## config.mk

```make
export PLATFORM = ihp-sg13g2
export DESIGN_NAME = lut_prog
export DESIGN_NICKNAME = d
export VERILOG_FILES = /design/src/rtl/lut_prog.sv
export SDC_FILE = /design/constraint.sdc
export NUM_CORES = 1
export LEC_CHECK = 0
export ABC_AREA = 1
export BUFFER_PORTS_ARGS = -buffer_cell sg13g2_buf_2
export CAP_MARGIN = 40
export CORE_ASPECT_RATIO = 0.7
export CORE_MARGIN = 20
export CORE_UTILIZATION = 61
export CTS_CLUSTER_DIAMETER = 30
export DETAILED_ROUTE_END_ITERATION = 12
export HOLD_SLACK_MARGIN = 0.05
export PLACE_DENSITY = 0.86
export SLEW_MARGIN = 40
export SYNTH_ARGS = -nofsm -noshare
export SYNTH_HDL_FRONTEND = slang
export SYNTH_SLANG_ARGS = --single-unit
export TNS_END_PERCENT = 1
```

## constraint.sdc

```tcl
create_clock -name Clk -period 1.75 [get_ports Clk]
set_clock_uncertainty 0.15 [all_clocks]
set_input_delay 0.0875 -clock Clk [delete_from_list [all_inputs] [get_ports Clk]]
set_output_delay 0.0875 -clock Clk [all_outputs]
set_load 0.02 [all_outputs]
```

## src/rtl/lut_prog.sv

```systemverilog
// ---------------------------------------------------------------------------
// lut_prog: programmable registered lookup table, DEPTH entries of WIDTH bits.
// Self-initialises after reset to the standard constant set:
//   entry k < WIDTH  -> 1 << k
//   entry k == WIDTH -> 0
//   entry k > WIDTH  -> all ones
// After initialisation, reads return data one cycle later, fully pipelined.
// Run-time writes retarget entries.
//
// Build option:
//   LUT_BYPASS_EN  defined   -> a same-edge read and write to one in-range
//                               address returns WrData (write-first)
//                  undefined -> that read returns the old entry (read-first)
//
// Ports:
//   Clk      in   clock; all state changes on its rising edge
//   Reset    in   synchronous active-high reset; restarts initialisation
//   RdEn     in   read request
//   RdAddr   in   [AW]    read index
//   RdData   out  [WIDTH] registered read data; holds when there is no read
//   RdValid  out  RdData was updated by a read this cycle
//   WrEn     in   write request
//   WrAddr   in   [AW]    write index
//   WrData   in   [WIDTH] write data
//   Busy     out  initialisation in progress; requests are ignored
// ---------------------------------------------------------------------------
module lut_prog #(
    parameter  int unsigned WIDTH = 8,
    parameter  int unsigned DEPTH = 16,
    localparam int unsigned AW    = $clog2(DEPTH)
) (
    input  logic             Clk,
    input  logic             Reset,
    input  logic             RdEn,
    input  logic [AW-1:0]    RdAddr,
    output logic [WIDTH-1:0] RdData,
    output logic             RdValid,
    input  logic             WrEn,
    input  logic [AW-1:0]    WrAddr,
    input  logic [WIDTH-1:0] WrData,
    output logic             Busy
);

    typedef enum logic {
        ST_INIT  = 1'b0,
        ST_READY = 1'b1
    } state_e;

    localparam logic [AW-1:0] LAST_IDX = AW'(DEPTH - 1);

    // Default content for a given entry index.
    function automatic logic [WIDTH-1:0] default_entry(input logic [AW-1:0] idx);
        int unsigned k;
        k = 32'(idx);
        if (k < WIDTH) begin
            return WIDTH'(1) << k;
        end else if (k == WIDTH) begin
            return '0;
        end else begin
            return '1;
        end
    endfunction

    state_e           state_q,    state_d;
    logic [AW-1:0]    init_cnt_q, init_cnt_d;
    logic [WIDTH-1:0] rd_data_q,  rd_data_d;
    logic             rd_valid_q, rd_valid_d;
    logic             busy_q,     busy_d;

    logic [WIDTH-1:0] mem_q [DEPTH];

    logic             mem_we_c;
    logic [AW-1:0]    mem_waddr_c;
    logic [WIDTH-1:0] mem_wdata_c;
    logic             rd_in_range_c;
    logic             wr_in_range_c;
    logic [AW-1:0]    rd_idx_c;

    // Address range checks; only matter when DEPTH is not a power of two.
    always_comb begin
        rd_in_range_c = (32'(RdAddr) < DEPTH);
        wr_in_range_c = (32'(WrAddr) < DEPTH);
        rd_idx_c      = rd_in_range_c ? RdAddr : '0;
    end

    // Next-state, table write port and read pipeline.
    always_comb begin
        state_d     = state_q;
        init_cnt_d  = init_cnt_q;
        rd_data_d   = rd_data_q;
        rd_valid_d  = 1'b0;
        mem_we_c    = 1'b0;
        mem_waddr_c = '0;
        mem_wdata_c = '0;

        case (state_q)
            ST_INIT: begin
                mem_we_c    = 1'b1;
                mem_waddr_c = init_cnt_q;
                mem_wdata_c = default_entry(init_cnt_q);
                if (init_cnt_q == LAST_IDX) begin
                    state_d = ST_READY;
                end else begin
                    init_cnt_d = init_cnt_q + AW'(1);
                end
            end
            ST_READY: begin
                // Out-of-range writes are dropped.
                if (WrEn && wr_in_range_c) begin
                    mem_we_c    = 1'b1;
                    mem_waddr_c = WrAddr;
                    mem_wdata_c = WrData;
                end
                if (RdEn) begin
                    rd_valid_d = 1'b1;
                    rd_data_d  = rd_in_range_c ? mem_q[rd_idx_c] : '0;
`ifdef LUT_BYPASS_EN
                    // Write-first: forward the same-edge write data.
                    if (WrEn && wr_in_range_c && (WrAddr == RdAddr)) begin
                        rd_data_d = WrData;
                    end
`endif
                end
            end
            default: begin
                state_d = ST_INIT;
            end
        endcase

        // A reset edge writes nothing; initialisation rebuilds every entry.
        if (Reset) begin
            mem_we_c = 1'b0;
        end

        busy_d = (state_d == ST_INIT);
    end

    // Control and output registers.
    always_ff @(posedge Clk) begin
        if (Reset) begin
            state_q    <= ST_INIT;
            init_cnt_q <= '0;
            rd_data_q  <= '0;
            rd_valid_q <= 1'b0;
            busy_q     <= 1'b1;
        end else begin
            state_q    <= state_d;
            init_cnt_q <= init_cnt_d;
            rd_data_q  <= rd_data_d;
            rd_valid_q <= rd_valid_d;
            busy_q     <= busy_d;
        end
    end

    // Table storage; contents are rebuilt by initialisation, so no reset.
    always_ff @(posedge Clk) begin
        if (mem_we_c) begin
            mem_q[mem_waddr_c] <= mem_wdata_c;
        end
    end

    assign RdData  = rd_data_q;
    assign RdValid = rd_valid_q;
    assign Busy    = busy_q;

endmodule
```

## ihp-sg13g2_excerpts/config.mk

```make
# From ihp-sg13g2/config.mk (excerpt)
# A value set with ?= is a default, which the design's own settings replace.
export DONT_USE_CELLS += \
sg13g2_lgcp_1 \
sg13g2_sighold \
sg13g2_slgcp_1 \
sg13g2_dfrbp_2
export IO_PLACER_V ?= Metal2
export IO_PLACER_H ?= Metal3
export CORE_MARGIN ?= 17.5
export PLACE_DENSITY ?= 0.65
export MIN_ROUTING_LAYER    ?= Metal2
export MAX_ROUTING_LAYER    ?= Metal5
```

## ihp-sg13g2_excerpts/tech.lef

```lef
# From ihp-sg13g2/lef/sg13g2_tech.lef (excerpt)
LAYER Metal2
  TYPE ROUTING ;
  DIRECTION VERTICAL ;
  PITCH 0.48 ;
  WIDTH 0.20 ;
END Metal2
LAYER Metal3
  TYPE ROUTING ;
  DIRECTION HORIZONTAL ;
  PITCH 0.42 ;
  WIDTH 0.20 ;
END Metal3
LAYER Metal4
  TYPE ROUTING ;
  DIRECTION VERTICAL ;
  PITCH 0.48 ;
  WIDTH 0.20 ;
END Metal4
LAYER Metal5
  TYPE ROUTING ;
  DIRECTION HORIZONTAL ;
  PITCH 0.42 ;
  WIDTH 0.20 ;
END Metal5
# From ihp-sg13g2/lef/sg13g2_stdcell.lef (excerpt)
SITE CoreSite
  CLASS CORE ;
  SIZE 0.48 BY 3.78 ;
END CoreSite
```

## ihp-sg13g2_excerpts/setRC.tcl

```tcl
# From ihp-sg13g2/setRC.tcl (excerpt)
# kohm/um and pF/um, for estimates until the routed wires are extracted.
set_layer_rc -layer Metal2 -resistance 2.53519E-03 -capacitance 1.69121E-04
set_layer_rc -layer Metal3 -resistance 1.54329E-03 -capacitance 1.82832E-04
set_layer_rc -layer Metal4 -resistance 6.31424E-04 -capacitance 1.66454E-04
set_layer_rc -layer Metal5 -resistance 6.84051E-04 -capacitance 8.57431E-05
set_wire_rc -signal -resistance 2.07259E-03 -capacitance 1.73072E-04
set_wire_rc -clock -resistance 2.48603E-03 -capacitance 1.44812E-04
```

## ihp-sg13g2_excerpts/cells.lib

```liberty
/* Parts of the Liberty data used for synthesis and timing (excerpt, values as in the source).
   Cells: for some kinds of gate, the type with the most instances after synthesis of the first run.
   It also covers part of the worst setup path after layout of the first run. Some of that path's
   arcs have their delay table, with only the index points near the path's slews and loads. Of an
   arc's conditions, only those that set its delay on the path are kept. Everything else is left
   out. */
/* ihp-sg13g2/lib/sg13g2_stdcell_typ_1p20V_25C.lib */
library (sg13g2_stdcell_typ_1p20V_25C) {
  delay_model : table_lookup;
  capacitive_load_unit (1,pf);
  leakage_power_unit : "1pW";
  time_unit : "1ns";
  voltage_unit : "1V";
  nom_temperature : 25;
  nom_voltage : 1.2;
  operating_conditions (sg13g2_stdcell_typ_1p20V_25C) {
    process : 1;
    temperature : 25;
    voltage : 1.2;
  }
  lu_table_template (TIMING_DELAY_7x7ds1) {
    variable_1 : input_net_transition;
    variable_2 : total_output_net_capacitance;
  }
  cell (sg13g2_a21oi_1) {
    area : 9.072;
    cell_leakage_power : 114.477;
    pin (Y) {
      direction : "output";
      function : "!((A1*A2)+B1)";
    }
    pin (A1) {
      direction : "input";
      capacitance : 0.00301392;
      rise_capacitance : 0.00298592;
      fall_capacitance : 0.00304192;
    }
    pin (A2) {
      direction : "input";
      capacitance : 0.00304949;
      rise_capacitance : 0.00309582;
      fall_capacitance : 0.00300316;
    }
    pin (B1) {
      direction : "input";
      capacitance : 0.00287829;
      rise_capacitance : 0.0029488;
      fall_capacitance : 0.00280779;
    }
  }
  cell (sg13g2_a22oi_1) {
    area : 10.8486;
    pin (Y) {
      direction : "output";
      function : "!((A1*A2)+(B1*B2))";
      timing () {
        related_pin : "A2";
        timing_sense : negative_unate;
        timing_type : combinational;
        when : "(A1 * B1)";
        cell_rise (TIMING_DELAY_7x7ds1) {
          index_1 ("0.0186, 0.0966");
          index_2 ("0.001, 0.0234");
          values ( \
            "0.0613914, 0.19217", \
            "0.0914372, 0.225951" \
          );
        }
      }
    }
    pin (A1) {
      direction : "input";
      capacitance : 0.00310361;
      rise_capacitance : 0.00308057;
      fall_capacitance : 0.00312665;
    }
    pin (A2) {
      direction : "input";
      capacitance : 0.00309569;
      rise_capacitance : 0.00314706;
      fall_capacitance : 0.00304433;
    }
    pin (B1) {
      direction : "input";
      capacitance : 0.00303787;
      rise_capacitance : 0.00317505;
      fall_capacitance : 0.0029007;
    }
    pin (B2) {
      direction : "input";
      capacitance : 0.00301539;
      rise_capacitance : 0.00307879;
      fall_capacitance : 0.002952;
    }
  }
  cell (sg13g2_dfrbpq_1) {
    area : 48.9888;
    cell_leakage_power : 510.516;
    pin (Q) {
      direction : "output";
      function : "IQ";
    }
    pin (CLK) {
      direction : "input";
      capacitance : 0.00276968;
      rise_capacitance : 0.00296935;
      fall_capacitance : 0.00253673;
    }
    pin (D) {
      direction : "input";
      capacitance : 0.00141962;
      rise_capacitance : 0.00140953;
      fall_capacitance : 0.00142972;
    }
    pin (RESET_B) {
      direction : "input";
      capacitance : 0.00508666;
      rise_capacitance : 0.00509659;
      fall_capacitance : 0.00507838;
    }
    ff (IQ,IQN) {
      clear : "RESET_B'";
      clocked_on : "CLK";
      next_state : "D";
    }
  }
  cell (sg13g2_inv_1) {
    area : 5.4432;
    cell_leakage_power : 63.0032;
    pin (Y) {
      direction : "output";
      function : "!(A)";
    }
    pin (A) {
      direction : "input";
      capacitance : 0.00286745;
      rise_capacitance : 0.0029192;
      fall_capacitance : 0.00281571;
    }
  }
  cell (sg13g2_inv_2) {
    area : 7.2576;
    pin (Y) {
      direction : "output";
      function : "!(A)";
      timing () {
        related_pin : "A";
        timing_sense : negative_unate;
        timing_type : combinational;
        cell_fall (TIMING_DELAY_7x7ds1) {
          index_1 ("0.0186, 0.0966, 0.174, 0.3294");
          index_2 ("0.001, 0.0468");
          values ( \
            "0.0173028, 0.0716669", \
            "0.0342181, 0.117249", \
            "0.0429622, 0.15119", \
            "0.0539328, 0.201876" \
          );
        }
      }
    }
    pin (A) {
      direction : "input";
      capacitance : 0.00567488;
      rise_capacitance : 0.0057764;
      fall_capacitance : 0.00557335;
    }
  }
  cell (sg13g2_nand2_1) {
    area : 7.2576;
    cell_leakage_power : 81.2456;
    pin (Y) {
      direction : "output";
      function : "!(A*B)";
    }
    pin (A) {
      direction : "input";
      capacitance : 0.00288593;
      rise_capacitance : 0.00292764;
      fall_capacitance : 0.00284422;
    }
    pin (B) {
      direction : "input";
      capacitance : 0.00297812;
      rise_capacitance : 0.00309603;
      fall_capacitance : 0.0028602;
    }
  }
  cell (sg13g2_nand2_2) {
    area : 10.8864;
    pin (Y) {
      direction : "output";
      function : "!(A*B)";
      timing () {
        related_pin : "B";
        timing_sense : negative_unate;
        timing_type : combinational;
        cell_fall (TIMING_DELAY_7x7ds1) {
          index_1 ("0.0966, 0.174, 0.3294");
          index_2 ("0.001, 0.0468");
          values ( \
            "0.0573555, 0.170153", \
            "0.0707263, 0.201703", \
            "0.0874377, 0.253501" \
          );
        }
      }
    }
    pin (A) {
      direction : "input";
      capacitance : 0.00559162;
      rise_capacitance : 0.00568422;
      fall_capacitance : 0.00549903;
    }
    pin (B) {
      direction : "input";
      capacitance : 0.00571313;
      rise_capacitance : 0.00595231;
      fall_capacitance : 0.00547395;
    }
  }
  cell (sg13g2_nor2_2) {
    area : 10.8864;
    pin (Y) {
      direction : "output";
      function : "!(A+B)";
      timing () {
        related_pin : "B";
        timing_sense : negative_unate;
        timing_type : combinational;
        cell_rise (TIMING_DELAY_7x7ds1) {
          index_1 ("0.0186, 0.0966");
          index_2 ("0.001, 0.0234, 0.039, 0.0648");
          values ( \
            "0.0310609, 0.0993172, 0.144975, 0.219761", \
            "0.0515849, 0.133242, 0.179925, 0.255235" \
          );
        }
      }
    }
    pin (A) {
      direction : "input";
      capacitance : 0.00580332;
      rise_capacitance : 0.0057576;
      fall_capacitance : 0.00584904;
    }
    pin (B) {
      direction : "input";
      capacitance : 0.00560432;
      rise_capacitance : 0.00575112;
      fall_capacitance : 0.00545751;
    }
  }
  cell (sg13g2_o21ai_1) {
    area : 9.072;
    cell_leakage_power : 126.64;
    pin (Y) {
      direction : "output";
      function : "!((A1+A2)*B1)";
      timing () {
        related_pin : "A2";
        timing_sense : negative_unate;
        timing_type : combinational;
        cell_rise (TIMING_DELAY_7x7ds1) {
          index_1 ("0.0186, 0.0966");
          index_2 ("0.001, 0.0234");
          values ( \
            "0.0584838, 0.216364", \
            "0.0878974, 0.251992" \
          );
        }
      }
    }
    pin (A1) {
      direction : "input";
      capacitance : 0.00337155;
      rise_capacitance : 0.00346418;
      fall_capacitance : 0.00327892;
    }
    pin (A2) {
      direction : "input";
      capacitance : 0.0033406;
      rise_capacitance : 0.00352754;
      fall_capacitance : 0.00315366;
    }
    pin (B1) {
      direction : "input";
      capacitance : 0.00320963;
      rise_capacitance : 0.00329962;
      fall_capacitance : 0.00311964;
    }
  }
}
```

---- Word-level counts from Yosys, hierarchy flattened ----
Memory sizes are Yosys's and may differ from the RTL's. A register that Yosys moved wholly into a read port is not among the register bits.
Index checks and enable logic that the tools add are counted.
word-level totals
  bits in writable memories ............... 128
  word-level logic and storage cells ...... 30
  output and inout bits ................... 10
  input port bits ......................... 20
  memories ................................ 1
  bits in registers ....................... 7
operators by class
  equality and inequality tests ........... 2
  muxes and demuxes ....................... 14
  shifts and indexed selects .............. 1
  bitwise operators ....................... 3
  reductions and logical operators ........ 3
  add/subtract/negate cells ............... 1
  order comparisons ....................... 1
memories
  memory  depth  bits a word  read ports  clocked after Yosys merged registers in  wr ports  line  RTL
  mem_q   16     8            1           1                                        1         70    logic [WIDTH-1:0] mem_q [DEPTH];
operator list
  kind                   count
  $mux W8                3
  $pmux W8 S2            1
  $eq A4 B4 Y1 const B   2
  $pmux W4 S2            1
  $shl A1 B4 Y8 const A  1
  $mux W1                7
  $add A4 B1 Y4 const B  1
  $lt A4 B4 Y1 const B   1
  $mux W4                1
  $reduce_and A2 Y1      2
  $not A1 Y1             3
  $pmux W1 S2            1
  $reduce_or A2 Y1       1

---- Depth between registers and ports, before layout ----
Gate-level depths: netlist of the first run.
  depth after elaboration ................. 5
  mapped depth ............................ 12

---- Worst setup path before layout of the first run ----
OpenSTA, ideal clock, no wires.
  kind .................................... reg-to-reg
  start point ............................. register state_q
  end point ............................... memory mem_q[2][0]
  arrival time ............................ 1,060 ps
  data required time ...................... 1,470 ps
  setup time .............................. 130 ps
  path buffers ............................ 3
  cell stages (with the launch flop) ...... 11
  clock period less this slack ............ 1,341 ps
  slack ................................... 409 ps
  path through ............................ dfrbpq_1 -> buf_16 -> nand2_2 -> inv_4 -> buf_16 -> a22oi_1 -> inv_2 -> nor2_2 -> nand2_2 -> buf_8 -> o21ai_1
between the ends
  longest elaborated chain between the ends .. 5
  elaborated cells between the ends (all ways) .. 7
  those cells by class .................... 6 x mux; 1 x bitwise
RTL lines
  item                           line  RTL
  from (decl)                    64    state_e state_q, state_d;
  from (signal assigned)         147   state_q <= state_d;
  $not A1 Y1 (no source line)    -
  $pmux W1 S2                    96    case (state_q)
  $mux W1                        131   if (Reset) begin
  $mux W1                        157   if (mem_we_c) begin
  $mux W1 (implied by the code)  158   mem_q[mem_waddr_c] <= mem_wdata_c;
  to (decl)                      70
Several ways; a longest one is shown, not always the timed one.

---- Worst setup path in the final report of the first run ----
  start point ............................. register state_q
  end point ............................... memory mem_q[11][1]
Same word-level chain as after synthesis.

---- Use of the excerpt's cells after synthesis of the first run ----
cells by type
  library cell                   count  total area (um2)
  nand2_1                        259    1,879.7
  o21ai_1                        151    1,369.9
  dfrbpq_1                       143    7,005.4
  inv_1                          53     288.5
  a21oi_1                        31     281.2
  nand2_2                        17     185.1
  nor2_2                         6      65.3
  inv_2                          3      21.8
  a22oi_1                        2      21.7
  types not in the excerpt (15)  206    2,061.2
  all cells                      871    13,179.7

---- Cell delays on the worst setup path of the routed design of the first run ----
With extracted wires. A load is pins plus wire; the timer also models wire resistance, so a delay can differ from the table's value at that load.
start of the path
  kind .................................... reg-to-reg
  clock arrival at the launching flip-flop .. 0.3645 ns
arc by arc
  library cell   arc     transitions  wire delay to the input (ns)  slew at the input (ns)  load (pF)  cell delay (ns)
  dfrbpq_2       CLK->Q  rise->rise   0.0000                        0.0268                  0.0399     0.2322
  inv_2          A->Y    rise->fall   0.0003                        0.0908                  0.0319     0.0872
  a22oi_1        A2->Y   fall->rise   0.0003                        0.0697                  0.0228     0.2104
  inv_2          A->Y    rise->fall   0.0002                        0.2198                  0.0134     0.0785
  nor2_2         B->Y    fall->rise   0.0001                        0.0567                  0.0317     0.1402
  nand2_2        B->Y    rise->fall   0.0004                        0.1523                  0.0226     0.1263
  dlygate4sd3_1  A->X    fall->fall   0.0002                        0.0903                  0.0092     0.4270
  o21ai_1        A2->Y   fall->rise   0.0001                        0.0545                  0.0023     0.0811
end of the path
  arrival time ............................ 1.7490 ns
  data required time ...................... 1.8334 ns
  slack ................................... 0.0844 ns

==> results of run 1 <==
[Yosys cell counts (6+ instances only)]
cell type	n	area [um2]
sg13g2_nand2b_1	28	254
sg13g2_buf_2	15	136
sg13g2_inv_1	53	288
sg13g2_dfrbpq_1	143	7010
sg13g2_nand3_1	67	608
sg13g2_nand2_1	259	1880
sg13g2_buf_8	10	236
sg13g2_nor2_1	26	189
sg13g2_buf_1	30	218
sg13g2_nor2b_1	7	63.5
sg13g2_nor2_2	6	65.3
sg13g2_a21oi_1	31	281
sg13g2_o21ai_1	151	1370
sg13g2_a221oi_1	6	87.1
sg13g2_buf_4	6	87.1
sg13g2_nand2_2	17	185
[stage by stage]
stage,util (%),std cells
3_5_place_dp,70.3,1073
2_1_floorplan,-,1013
6_report,79.2,1153
5_1_grt,79.2,1153
4_1_cts,79.1,1151
3_3_place_gp,70.3,1073
[kinds of logic (layout without fill, tap and decap cells)]
group / Yosys count / count (layout) / share of synthesized area [%]
compound gates: 192 / 192 / 13.6
buf+inv: 120 / 260 / 8.26
flops: 143 / 143 / 53.2
other cells: 1 / 143 / 0.0551
simple gates: 415 / 415 / 25.0
[path summary, 6_finish.rpt]
path	endpoint	slack (ns)	cells after the start
max	mem_q[11][1]	0.08	7
min	mem_q[14][2]	0.07	7
max reg2reg	mem_q[11][1]	0.08	7
min reg2reg	mem_q[13][1]	0.14	2
[per-layer routing]
metal   global-route usage (%)  wire (um)
Metal5                       0         22
Metal3                    17.3      12400
Metal4                   0.329       1850
Metal2                    27.5      14200
[critical path, stage by stage, from the launching register on]
cell and delay [ns]:
sg13g2_dfrbpq_2 0.23, sg13g2_inv_2 0.09, sg13g2_a22oi_1 0.21, sg13g2_inv_2 0.08, sg13g2_nor2_2 0.14, sg13g2_nand2_2 0.13, sg13g2_dlygate4sd3_1 0.43, sg13g2_o21ai_1 0.08
[repair_timing]
item                       4_1_cts  5_1_grt
setup endpoints to repair        0        5
resized for setup                0        1
hold buffers                    14        0
setup buffers                    0        2
hold endpoints to repair        40        0
[sequential cells by signal, indices dropped and copies added, names as in the netlist]
name,count
RdValid,1
state_q,1
Busy,1
mem_q,128
RdData,8
init_cnt_q,4
[cell type report]
type,count,area [um2]
sequential,143,7010
fill,792,4280
multi-input combinational,607,5080
timing repair buffer,139,1220
clock inverter,15,81.6
tie,143,1040
inverter,57,321
clock buffer,49,1500
[power by group through the flow]
stage,clock network (mW),registers (mW),logic [mW]
2_1_floorplan,0,4.71,0.328
6_report,3.92,4.70,0.493
4_1_cts,3.92,4.70,0.472
3_3_place_gp,0,4.73,0.429
5_1_grt,4.10,4.71,0.546
3_5_place_dp,0,4.73,0.443
==> flow_results.xml, run 1 <==
<?xml version="1.0" encoding="UTF-8"?>
<metrics>
  <group name="sta">
    <metric name="timing.final.crit_share" unit="%">95.2</metric>
    <metric name="unrepaired_setup_endpoints_after_global_routing" unit="">false</metric>
    <metric name="hold_slack" unit="ns">0.0680</metric>
    <metric name="setup_slack" unit="ns">0.0844</metric>
    <metric name="finish_stage_setup_viols" unit="">0</metric>
    <metric name="final.min_clock_period" unit="ns">1.67</metric>
    <metric name="slew_viol_final" unit="">0</metric>
    <metric name="worst_slew_pin_slew" unit="ns">0.548</metric>
    <metric name="slew_headroom" unit="%">78.2</metric>
    <metric name="hold_viol" unit="">0</metric>
    <metric name="totalNegativeSetupSlack" unit="ns">0</metric>
    <metric name="max_fanout_violation_count" unit="">1</metric>
    <metric name="max_clock_freq" unit="MHz">600</metric>
  </group>
  <group name="setup_path">
    <metric name="timing.critical_path.fanout_max" unit="">8</metric>
    <metric name="critPathLaunchType" unit="">flip-flop</metric>
    <metric name="setup.worst_path.start" unit="">state_q</metric>
    <metric name="ws_path_type" unit="">reg -&gt; reg</metric>
    <metric name="worstPathArrival" unit="ns">1.75</metric>
    <metric name="critical_path.endpoint_type" unit="">flip-flop</metric>
    <metric name="r2r_start" unit="">state_q</metric>
    <metric name="required" unit="ns">1.83</metric>
  </group>
  <group name="worst_hold_path">
    <metric name="timing.hold.worst.class" unit="">in -&gt; reg</metric>
    <metric name="hold_path_startpoint" unit="">WrEn</metric>
  </group>
  <group name="clock_tree">
    <metric name="cts-root-to-sink-buffers" unit="">3</metric>
    <metric name="cts-root-buf" unit="">sg13g2_buf_8</metric>
    <metric name="worst_skew_pair.late_latency" unit="ns">0.37</metric>
    <metric name="cts.reportedPaths.clkPinSlew" unit="ns">0.03</metric>
    <metric name="clock_sinks" unit="">143</metric>
    <metric name="clock_tree_from_tritoncts" unit="">done</metric>
    <metric name="cts_made_buffers" unit="">49</metric>
    <metric name="ctsHtreeMaxLevel" unit="">5</metric>
  </group>
  <group name="placement">
    <metric name="pre_cts_slack" unit="ns">0.200</metric>
    <metric name="io_buffer_count" unit="">29</metric>
    <metric name="gpl.final_weighted_congestion" unit="">0.472</metric>
    <metric name="post_placement_cell_area" unit="um2">14400</metric>
    <metric name="place_hpwl" unit="mm">19.3</metric>
  </group>
  <group name="power_and_ir_drop">
    <metric name="ir_worst_vdd" unit="uV">11000</metric>
    <metric name="switching_share" unit="%">17.3</metric>
    <metric name="power_switching" unit="mW">1.57</metric>
    <metric name="power_density" unit="nW/um2">561</metric>
    <metric name="p_total" unit="mW">9.11</metric>
    <metric name="cell_internal_pwr" unit="mW">7.54</metric>
    <metric name="clock_power_share" unit="%">43.0</metric>
    <metric name="power.leakage" unit="nW">385</metric>
    <metric name="share_comb_of_total_power" unit="%">5.4</metric>
    <metric name="pwr-share-seq" unit="%">51.6</metric>
  </group>
  <group name="die">
    <metric name="core-area" unit="um2">20500</metric>
    <metric name="dieArea" unit="um2">35200</metric>
    <metric name="fp.dieW" unit="um">216</metric>
    <metric name="floorplan.initialDensity" unit="%">64.2</metric>
    <metric name="die_height" unit="um">163</metric>
    <metric name="top_level_ports" unit="">30</metric>
    <metric name="tap_cells" unit="">0</metric>
    <metric name="num_rows" unit="">31</metric>
  </group>
  <group name="yosys">
    <metric name="yosysWarnings" unit="">1</metric>
    <metric name="ys_dominant_reg_cell" unit="">sg13g2_dfrbpq_1</metric>
    <metric name="post_synth_inst_count" unit="">871</metric>
    <metric name="synth-seq-area-share" unit="%">53.2</metric>
    <metric name="syn_area_per_cell" unit="um2">15.1</metric>
    <metric name="netlist-cell-type-count" unit="">24</metric>
    <metric name="syn_area" unit="um2">13200</metric>
    <metric name="yosys_register_bits" unit="">143</metric>
  </group>
  <group name="final_layout">
    <metric name="post-route-cell-area" unit="um2">16300</metric>
    <metric name="antennaDiodeCount" unit="">0</metric>
    <metric name="layout-drive-gt1-share" unit="%">10.5</metric>
    <metric name="layout_common_cells" unit="">sg13g2_nand2_1, sg13g2_o21ai_1, sg13g2_tiehi</metric>
    <metric name="layout_commonest_cell" unit="">sg13g2_nand2_1</metric>
    <metric name="area.growth.synth_to_final" unit="%">23.3</metric>
    <metric name="net_count_final" unit="">1160</metric>
  </group>
  <group name="drt">
    <metric name="route.detailed.drc" unit="">0</metric>
    <metric name="finalWirelength" unit="mm">28.4</metric>
    <metric name="avgRoutedWirePerCell" unit="um">24.6</metric>
    <metric name="routed_via_density" unit="">5.83</metric>
    <metric name="ant_nets" unit="">0</metric>
    <metric name="pre_antenna_drt_iters" unit="">4</metric>
    <metric name="initialDrtViolationCount" unit="">475</metric>
    <metric name="num_vias" unit="">6727</metric>
  </group>
  <group name="grt">
    <metric name="track_usage" unit="%">11.0</metric>
    <metric name="first_global_vias" unit="">6519</metric>
    <metric name="first_pass_grt_wire_length" unit="mm">44.3</metric>
    <metric name="residual_overflow_from_global_routing" unit="">0</metric>
    <metric name="grt_max_degree" unit="">17</metric>
    <metric name="antenna_found_initial" unit="">0</metric>
  </group>
  <group name="outcome">
    <metric name="violations" unit="">fanout limit</metric>
    <metric name="run_status" unit="">finished with violations</metric>
  </group>
  <group name="flow_run">
    <metric name="timing.max_cap.violations" unit="">0</metric>
  </group>
</metrics>
No activity file was read; power rests on OpenSTA's default activity.
==> inputs of run 2 (changes only) <==
==> constraint.sdc (replaced) <==
create_clock -name Clk -period 1.61 [get_ports Clk]
set_clock_uncertainty 0.15 [all_clocks]
set_input_delay 0.0805 -clock Clk [delete_from_list [all_inputs] [get_ports Clk]]
set_output_delay 0.0805 -clock Clk [all_outputs]
set_load 0.02 [all_outputs]
==> run 2 against run 1 <==
  * The flow still finishes with violations (fanout limit)
  * Clock power grew 9.7%
  * Worst setup slack gained 0.020 ns
  * Flip-flop and latch count is the same
  * Wire length grew 3.9%
  * Via count grew 2.0%
  * Sequential share of layout area shrank 0.21 points
  * Power grew 9.3%
  * Cell area grew 0.49%
  * Critical path type unchanged
==> flow_results.xml, run 2 (synthesis results as in run 1) <==
<?xml version="1.0" encoding="UTF-8"?>
<metrics>
  <group name="setup_path">
    <metric name="kind_of_cell_adding_the_most_delay_to_the_critical_path" unit="">simple AND/OR/NAND/NOR gates</metric>
    <metric name="cp_num_buf_inv" unit="">3</metric>
    <metric name="cpMaxStageDelayCell" unit="">sg13g2_dfrbpq_2</metric>
    <metric name="ws_path_type" unit="">reg -&gt; reg</metric>
    <metric name="critPathMostFrequentCell" unit="">sg13g2_inv_2</metric>
    <metric name="timing.critical_path.fanout_max" unit="">8</metric>
    <metric name="critical_path.endpoint_type" unit="">flip-flop</metric>
    <metric name="required" unit="ns">1.69</metric>
    <metric name="critPathLaunchType" unit="">flip-flop</metric>
    <metric name="max_stage_delay" unit="ns">0.24</metric>
    <metric name="worstPathArrival" unit="ns">1.59</metric>
    <metric name="crit_path_cell_trace" unit="">inv_2 &gt; a22oi_1 &gt; inv_2 &gt; nor2_2 &gt; nand2_2 &gt; buf_1 &gt; nand2_1 &gt; o21ai_1</metric>
  </group>
  <group name="grt">
    <metric name="first_global_vias" unit="">6602</metric>
    <metric name="grt_max_degree" unit="">17</metric>
    <metric name="residual_overflow_from_global_routing" unit="">0</metric>
    <metric name="track_usage" unit="%">11.4</metric>
    <metric name="first_pass_grt_wire_length" unit="mm">45.2</metric>
    <metric name="antenna_found_initial" unit="">0</metric>
  </group>
  <group name="final_layout">
    <metric name="largest_reg_by_ff_count" unit="">mem_q</metric>
    <metric name="area.growth.synth_to_final" unit="%">23.9</metric>
    <metric name="layout-drive-gt1-share" unit="%">11.5</metric>
    <metric name="area_used_by_sequential_logic_in_the_layout" unit="um2">7010</metric>
    <metric name="net_count_final" unit="">1162</metric>
    <metric name="antennaDiodeCount" unit="">0</metric>
    <metric name="layout_common_cells" unit="">sg13g2_nand2_1, sg13g2_o21ai_1, sg13g2_tiehi</metric>
    <metric name="largest_register_ffs" unit="">128</metric>
    <metric name="layout_commonest_cell" unit="">sg13g2_nand2_1</metric>
    <metric name="area_of_combinational_cells_with_multiple_inputs" unit="um2">5080</metric>
    <metric name="instances_no_fill" unit="">1155</metric>
    <metric name="final.fill_count" unit="">781</metric>
  </group>
  <group name="power_and_ir_drop">
    <metric name="power_density" unit="nW/um2">610</metric>
    <metric name="ir_worst_vdd" unit="uV">13700</metric>
    <metric name="power.leakage" unit="nW">385</metric>
  </group>
  <group name="drt">
    <metric name="avgRoutedWirePerCell" unit="um">25.5</metric>
    <metric name="num_vias" unit="">6859</metric>
    <metric name="route.detailed.drc" unit="">0</metric>
    <metric name="pre_antenna_drt_iters" unit="">5</metric>
    <metric name="metal3_layer_wire_length_in_the_routed_design" unit="mm">12.2</metric>
    <metric name="ant_nets" unit="">0</metric>
    <metric name="metal2_length" unit="mm">14.7</metric>
    <metric name="routed-wl-metal4" unit="mm">2.54</metric>
    <metric name="finalWirelength" unit="mm">29.5</metric>
    <metric name="initialDrtViolationCount" unit="">565</metric>
    <metric name="routed_via_density" unit="">5.94</metric>
  </group>
  <group name="die">
    <metric name="core-area" unit="um2">20500</metric>
    <metric name="fp.dieW" unit="um">216</metric>
    <metric name="floorplan.initialDensity" unit="%">64.2</metric>
    <metric name="dieArea" unit="um2">35200</metric>
    <metric name="tap_cells" unit="">0</metric>
    <metric name="top_level_ports" unit="">30</metric>
    <metric name="num_rows" unit="">31</metric>
    <metric name="die_height" unit="um">163</metric>
  </group>
  <group name="sta">
    <metric name="hold_viol" unit="">0</metric>
    <metric name="timing.final.crit_share" unit="%">93.5</metric>
    <metric name="max_clock_freq" unit="MHz">664</metric>
    <metric name="max_fanout_violation_count" unit="">1</metric>
    <metric name="finish_stage_setup_viols" unit="">0</metric>
    <metric name="totalNegativeSetupSlack" unit="ns">0</metric>
    <metric name="final.min_clock_period" unit="ns">1.51</metric>
    <metric name="slew_headroom" unit="%">85.3</metric>
    <metric name="unrepaired_setup_endpoints_after_global_routing" unit="">false</metric>
    <metric name="slew_viol_final" unit="">0</metric>
    <metric name="worst_slew_pin_slew" unit="ns">0.368</metric>
  </group>
  <group name="clock_tree">
    <metric name="cts_made_buffers" unit="">49</metric>
    <metric name="clock_tree_from_tritoncts" unit="">done</metric>
    <metric name="cts.reportedPaths.clkPinSlew" unit="ns">0.03</metric>
    <metric name="cts-root-to-sink-buffers" unit="">3</metric>
    <metric name="cts-root-buf" unit="">sg13g2_buf_8</metric>
    <metric name="clock_sinks" unit="">143</metric>
    <metric name="worst_skew_pair.late_latency" unit="ns">0.37</metric>
    <metric name="ctsHtreeMaxLevel" unit="">5</metric>
  </group>
  <group name="outcome">
    <metric name="violations" unit="">fanout limit</metric>
    <metric name="run_status" unit="">finished with violations</metric>
  </group>
  <group name="placement">
    <metric name="gpl.final_weighted_congestion" unit="">0.459</metric>
    <metric name="io_buffer_count" unit="">29</metric>
    <metric name="place_hpwl" unit="mm">19.4</metric>
    <metric name="placed_instance_count" unit="">1070</metric>
  </group>
  <group name="worst_hold_path">
    <metric name="timing.hold.worst.class" unit="">in -&gt; reg</metric>
  </group>
  <group name="flow_run">
    <metric name="timing.max_cap.violations" unit="">0</metric>
  </group>
</metrics>
run 2: changes by cell type in the layout (fill, tap and decap cells not counted), sizes merged:
| cell | previous run | this run |
|---|---|---|
| dlygate4sd3 | 14 | 16 |
run 2: final timing paths:
kind	startpoint	to	slack [ns]	depth (start not counted)
setup / recovery	state_q	mem_q[2][1]	0.10	8
hold / removal	WrData[4]	mem_q[5][4]	0.07	4
setup reg to reg	state_q	mem_q[2][1]	0.10	8
hold reg to reg	mem_q[12][6]	mem_q[12][6]	0.14	2
run 2: what timing repair did:
| action | CTS | global route |
|---|---|---|
| setup endpoints to repair | 0 | 104 |
| hold endpoints to repair | 49 | 0 |
| setup buffers | 0 | 5 |
| resized for setup | 0 | 9 |
| hold buffers | 16 | 0 |
run 2: cell type report:
class,instances,area share (%)
Sequential cell,143,42.9
Timing Repair Buffer,141,7.96
Clock inverter,15,0.500
Tie cell,143,6.35
Clock buffer,49,9.21
Inverter,57,1.97
Multi-Input combinational cell,607,31.1
run 2: layer usage:
layer / track usage, % / up-vias / part of all wire, %
Metal1: - / 3345 / -
Metal2: 29.4 / 3117 / 50
Metal3: 16.9 / 393 / 41
Metal4: 0.835 / 4 / 8.6
Metal5: 0 / - / 0.12
run 2: power by group:
group          internal [mW]  switching (mW)
clock                   2.97            1.33
combinational          0.185           0.363
sequential              5.04          0.0651
total                   8.20            1.76
run 2: through the flow:
stage               setup WS (ns)  total power [mW]  hold WS (ns)  utilization [%]  instance area [um2]
global route              0.00533              10.2        0.0779             79.6                16300
floorplan                   0.269              5.48       -0.0168                -                14200
global placement            0.130              5.61         0.104             70.3                14400
CTS                        0.0678              9.91        0.0610             79.3                16300
finish                      0.104              9.96        0.0723             79.6                16300
detailed placement          0.106              5.63         0.102             70.3                14400
run 2: worst register-to-register path, delay by kind of cell, from the launching register on:
| family | cells | stage delay [ns] |
|---|---|---|
| buffers and inverters | 3 | 0.33 |
| flip-flops | 1 | 0.24 |
| AND/OR/NAND/NOR | 3 | 0.34 |
| AO/OA/AOI/OAI | 2 | 0.29 |
==> inputs of run 3 (changes only) <==
==> constraint.sdc (replaced) <==
create_clock -name Clk -period 1.48 [get_ports Clk]
set_clock_uncertainty 0.15 [all_clocks]
set_input_delay 0.074 -clock Clk [delete_from_list [all_inputs] [get_ports Clk]]
set_output_delay 0.074 -clock Clk [all_outputs]
set_load 0.02 [all_outputs]
==> run 3 against run 2 <==
  * The flow still finishes with violations (fanout limit)
  * Critical endpoint is now mem_q[2][5]
  * Power up 9.3%
  * Via count increased by 0.98%
  * Cell area up 1.5%
  * Wire length rose by 0.63%
  * First-iteration DRC count up 9.4%
  * Non-clock buffer count increased by 15
  * Critical path depth is 2 higher
  * Largest cell class unchanged
  * Sequential power up 8.8%
  * Clock power grew 9.3%
  * Clock-buffer cell count did not move
  * Combinational power increased by 14%
==> flow_results.xml, run 3 (synthesis results as in run 1) <==
<?xml version="1.0" encoding="UTF-8"?>
<metrics>
  <group name="final_layout">
    <metric name="layout-drive-gt1-share" unit="%">13.3</metric>
    <metric name="post-route-cell-area" unit="um2">16600</metric>
    <metric name="layout_common_cells" unit="">sg13g2_nand2_1, sg13g2_o21ai_1, sg13g2_tiehi</metric>
    <metric name="net_count_final" unit="">1177</metric>
    <metric name="area.growth.synth_to_final" unit="%">25.8</metric>
    <metric name="largest_reg_by_ff_count" unit="">mem_q</metric>
    <metric name="layout_commonest_cell" unit="">sg13g2_nand2_1</metric>
    <metric name="antennaDiodeCount" unit="">0</metric>
    <metric name="largest_register_ffs" unit="">128</metric>
  </group>
  <group name="sta">
    <metric name="max_fanout_violation_count" unit="">1</metric>
    <metric name="timing.final.crit_share" unit="%">99.6</metric>
    <metric name="unrepaired_setup_endpoints_after_global_routing" unit="">true</metric>
    <metric name="hold_viol" unit="">0</metric>
    <metric name="max_clock_freq" unit="MHz">679</metric>
    <metric name="final.min_clock_period" unit="ns">1.47</metric>
    <metric name="slew_headroom" unit="%">84.9</metric>
    <metric name="worst_slew_pin_slew" unit="ns">0.379</metric>
    <metric name="slew_viol_final" unit="">0</metric>
    <metric name="finish_stage_setup_viols" unit="">0</metric>
  </group>
  <group name="flow_run">
    <metric name="timing.max_cap.violations" unit="">0</metric>
  </group>
  <group name="worst_hold_path">
    <metric name="timing.hold.worst.class" unit="">in -&gt; reg</metric>
  </group>
  <group name="drt">
    <metric name="ant_nets" unit="">0</metric>
    <metric name="pre_antenna_drt_iters" unit="">5</metric>
    <metric name="avgRoutedWirePerCell" unit="um">25.4</metric>
    <metric name="route.detailed.drc" unit="">0</metric>
    <metric name="finalWirelength" unit="mm">29.7</metric>
    <metric name="routed_via_density" unit="">5.92</metric>
    <metric name="num_vias" unit="">6926</metric>
    <metric name="initialDrtViolationCount" unit="">618</metric>
  </group>
  <group name="die">
    <metric name="tap_cells" unit="">0</metric>
    <metric name="top_level_ports" unit="">30</metric>
    <metric name="dieArea" unit="um2">35200</metric>
    <metric name="floorplan.initialDensity" unit="%">64.2</metric>
    <metric name="num_rows" unit="">31</metric>
    <metric name="die_height" unit="um">163</metric>
    <metric name="fp.dieW" unit="um">216</metric>
    <metric name="core-area" unit="um2">20500</metric>
  </group>
  <group name="clock_tree">
    <metric name="clock_sinks" unit="">143</metric>
    <metric name="worst_skew_pair.late_latency" unit="ns">0.37</metric>
    <metric name="cts_made_buffers" unit="">49</metric>
    <metric name="cts-root-to-sink-buffers" unit="">3</metric>
    <metric name="ctsHtreeMaxLevel" unit="">5</metric>
    <metric name="clock_tree_from_tritoncts" unit="">done</metric>
    <metric name="cts.reportedPaths.clkPinSlew" unit="ns">0.03</metric>
    <metric name="cts-root-buf" unit="">sg13g2_buf_8</metric>
  </group>
  <group name="placement">
    <metric name="io_buffer_count" unit="">29</metric>
    <metric name="gpl.final_weighted_congestion" unit="">0.469</metric>
    <metric name="post_placement_cell_area" unit="um2">14600</metric>
    <metric name="place_hpwl" unit="mm">19.4</metric>
  </group>
  <group name="setup_path">
    <metric name="setup.worst_path.start" unit="">state_q</metric>
    <metric name="max_stage_delay" unit="ns">0.21</metric>
    <metric name="endpoint" unit="">mem_q[2][5]</metric>
    <metric name="critPathMostFrequentCell" unit="">sg13g2_nand2_2</metric>
    <metric name="regToRegEndpoint" unit="">mem_q[2][5]</metric>
    <metric name="crit_path_cell_trace" unit="">nand2_2 &gt; inv_4 &gt; nand2_1 &gt; o21ai_1 &gt; nand2_2 &gt; nor2_2 &gt; buf_2 &gt; nand2_2 &gt; buf_4 &gt; o21ai_1</metric>
    <metric name="rr_worst_depth" unit="">10</metric>
    <metric name="r2r_start" unit="">state_q</metric>
    <metric name="cpMaxStageDelayCell" unit="">sg13g2_dfrbpq_2</metric>
    <metric name="ws_path_type" unit="">reg -&gt; reg</metric>
    <metric name="required" unit="ns">1.55</metric>
    <metric name="worstPathArrival" unit="ns">1.54</metric>
    <metric name="critPathLaunchType" unit="">flip-flop</metric>
    <metric name="r2r_setup_slack" unit="ns">0.007</metric>
    <metric name="timing.critical_path.fanout_max" unit="">8</metric>
    <metric name="critical_path.endpoint_type" unit="">flip-flop</metric>
  </group>
  <group name="power_and_ir_drop">
    <metric name="power.leakage" unit="nW">375</metric>
    <metric name="pwr-share-seq" unit="%">51.1</metric>
    <metric name="power_switching" unit="mW">1.94</metric>
    <metric name="switching_share" unit="%">17.8</metric>
    <metric name="ir_worst_vdd" unit="uV">13900</metric>
    <metric name="clock_power_share" unit="%">43.2</metric>
    <metric name="p_total" unit="mW">10.9</metric>
    <metric name="power_density" unit="nW/um2">657</metric>
    <metric name="share_comb_of_total_power" unit="%">5.7</metric>
    <metric name="cell_internal_pwr" unit="mW">8.95</metric>
  </group>
  <group name="grt">
    <metric name="first_pass_grt_wire_length" unit="mm">45.7</metric>
    <metric name="residual_overflow_from_global_routing" unit="">0</metric>
    <metric name="track_usage" unit="%">11.5</metric>
    <metric name="first_global_vias" unit="">6609</metric>
    <metric name="antenna_found_initial" unit="">0</metric>
    <metric name="grt_max_degree" unit="">17</metric>
  </group>
  <group name="outcome">
    <metric name="violations" unit="">fanout limit</metric>
    <metric name="run_status" unit="">finished with violations</metric>
  </group>
</metrics>
==> run 3: cell types whose count changed in the layout (fill, tap and decap cells not counted), sizes merged <==
cell / change
buf: +15
==> run 3: worst min-delay path by stage <==
stage | startpoint | slack, ns | end | depth (start not counted)
2_1_floorplan | Reset | -0.02 | init_cnt_q[3] | 1
3_3_place_gp | Reset | 0.09 | init_cnt_q[3] | 2
3_5_place_dp | Reset | 0.08 | init_cnt_q[3] | 2
4_1_cts | Reset | 0.05 | init_cnt_q[3] | 3
5_1_grt | Reset | 0.08 | RdValid | 3
6_report | Reset | 0.1 | RdValid | 3
==> run 3: power by group through the flow <==
stage               combinational [mW]  clock [mW]  sequential [mW]
detailed placement               0.551           0             5.60
global route                     0.691        4.90             5.57
finish                           0.625        4.70             5.56
floorplan                        0.388           0             5.57
global placement                 0.535           0             5.59
CTS                              0.591        4.66             5.56
==> run 3: cell type report <==
class / count / area [um2]
Clock buffer: 49 / 1500
Fill cell: 758 / 3950
Multi-Input combinational cell: 607 / 5090
Inverter: 57 / 325
Timing Repair Buffer: 156 / 1530
Clock inverter: 15 / 81.6
Sequential cell: 143 / 7010
Tie cell: 143 / 1040
==> run 3: critical path, delay by kind of cell, from the launching register on <==
| kind | cells | cell delay, ns |
|---|---|---|
| simple gates | 5 | 0.46 |
| flops | 1 | 0.21 |
| buf+inv | 3 | 0.30 |
| compound gates | 2 | 0.21 |
==> run 3: stage by stage <==
stage	hold slack (ns)	utilization [%]	std cells	setup slack, ns	setup TNS, ns
global placement	0.0859	71.1	1082	0.0756	0
CTS	0.0520	80.2	1163	0.0272	0
detailed placement	0.0792	71.1	1082	-0.0305	-0.0429
floorplan	-0.0233	-	1013	0.139	0
global route	0.0813	80.8	1170	-0.0418	-0.364
finish	0.0990	80.8	1170	0.00657	0
==> run 3: repair_timing <==
| action | in CTS | in global routing |
|---|---|---|
| hold buffers | 16 | 0 |
| pin swaps | 1 | 6 |
| setup buffers | 1 | 7 |
| gates cloned | 0 | 0 |
| endpoints found under the setup margin | 18 | 108 |
| hold endpoints to repair | 94 | 0 |
| gates resized for setup | 2 | 20 |
==> run 3: layer usage <==
metal | global-route usage (%) | vias to the layer above | routed length (um)
Metal2 | 29.5 | 3068 | 14800
Metal3 | 17.2 | 452 | 12100
Metal1 | - | 3380 | -
Metal4 | 0.506 | 26 | 2480
Metal5 | 0.262 | - | 383
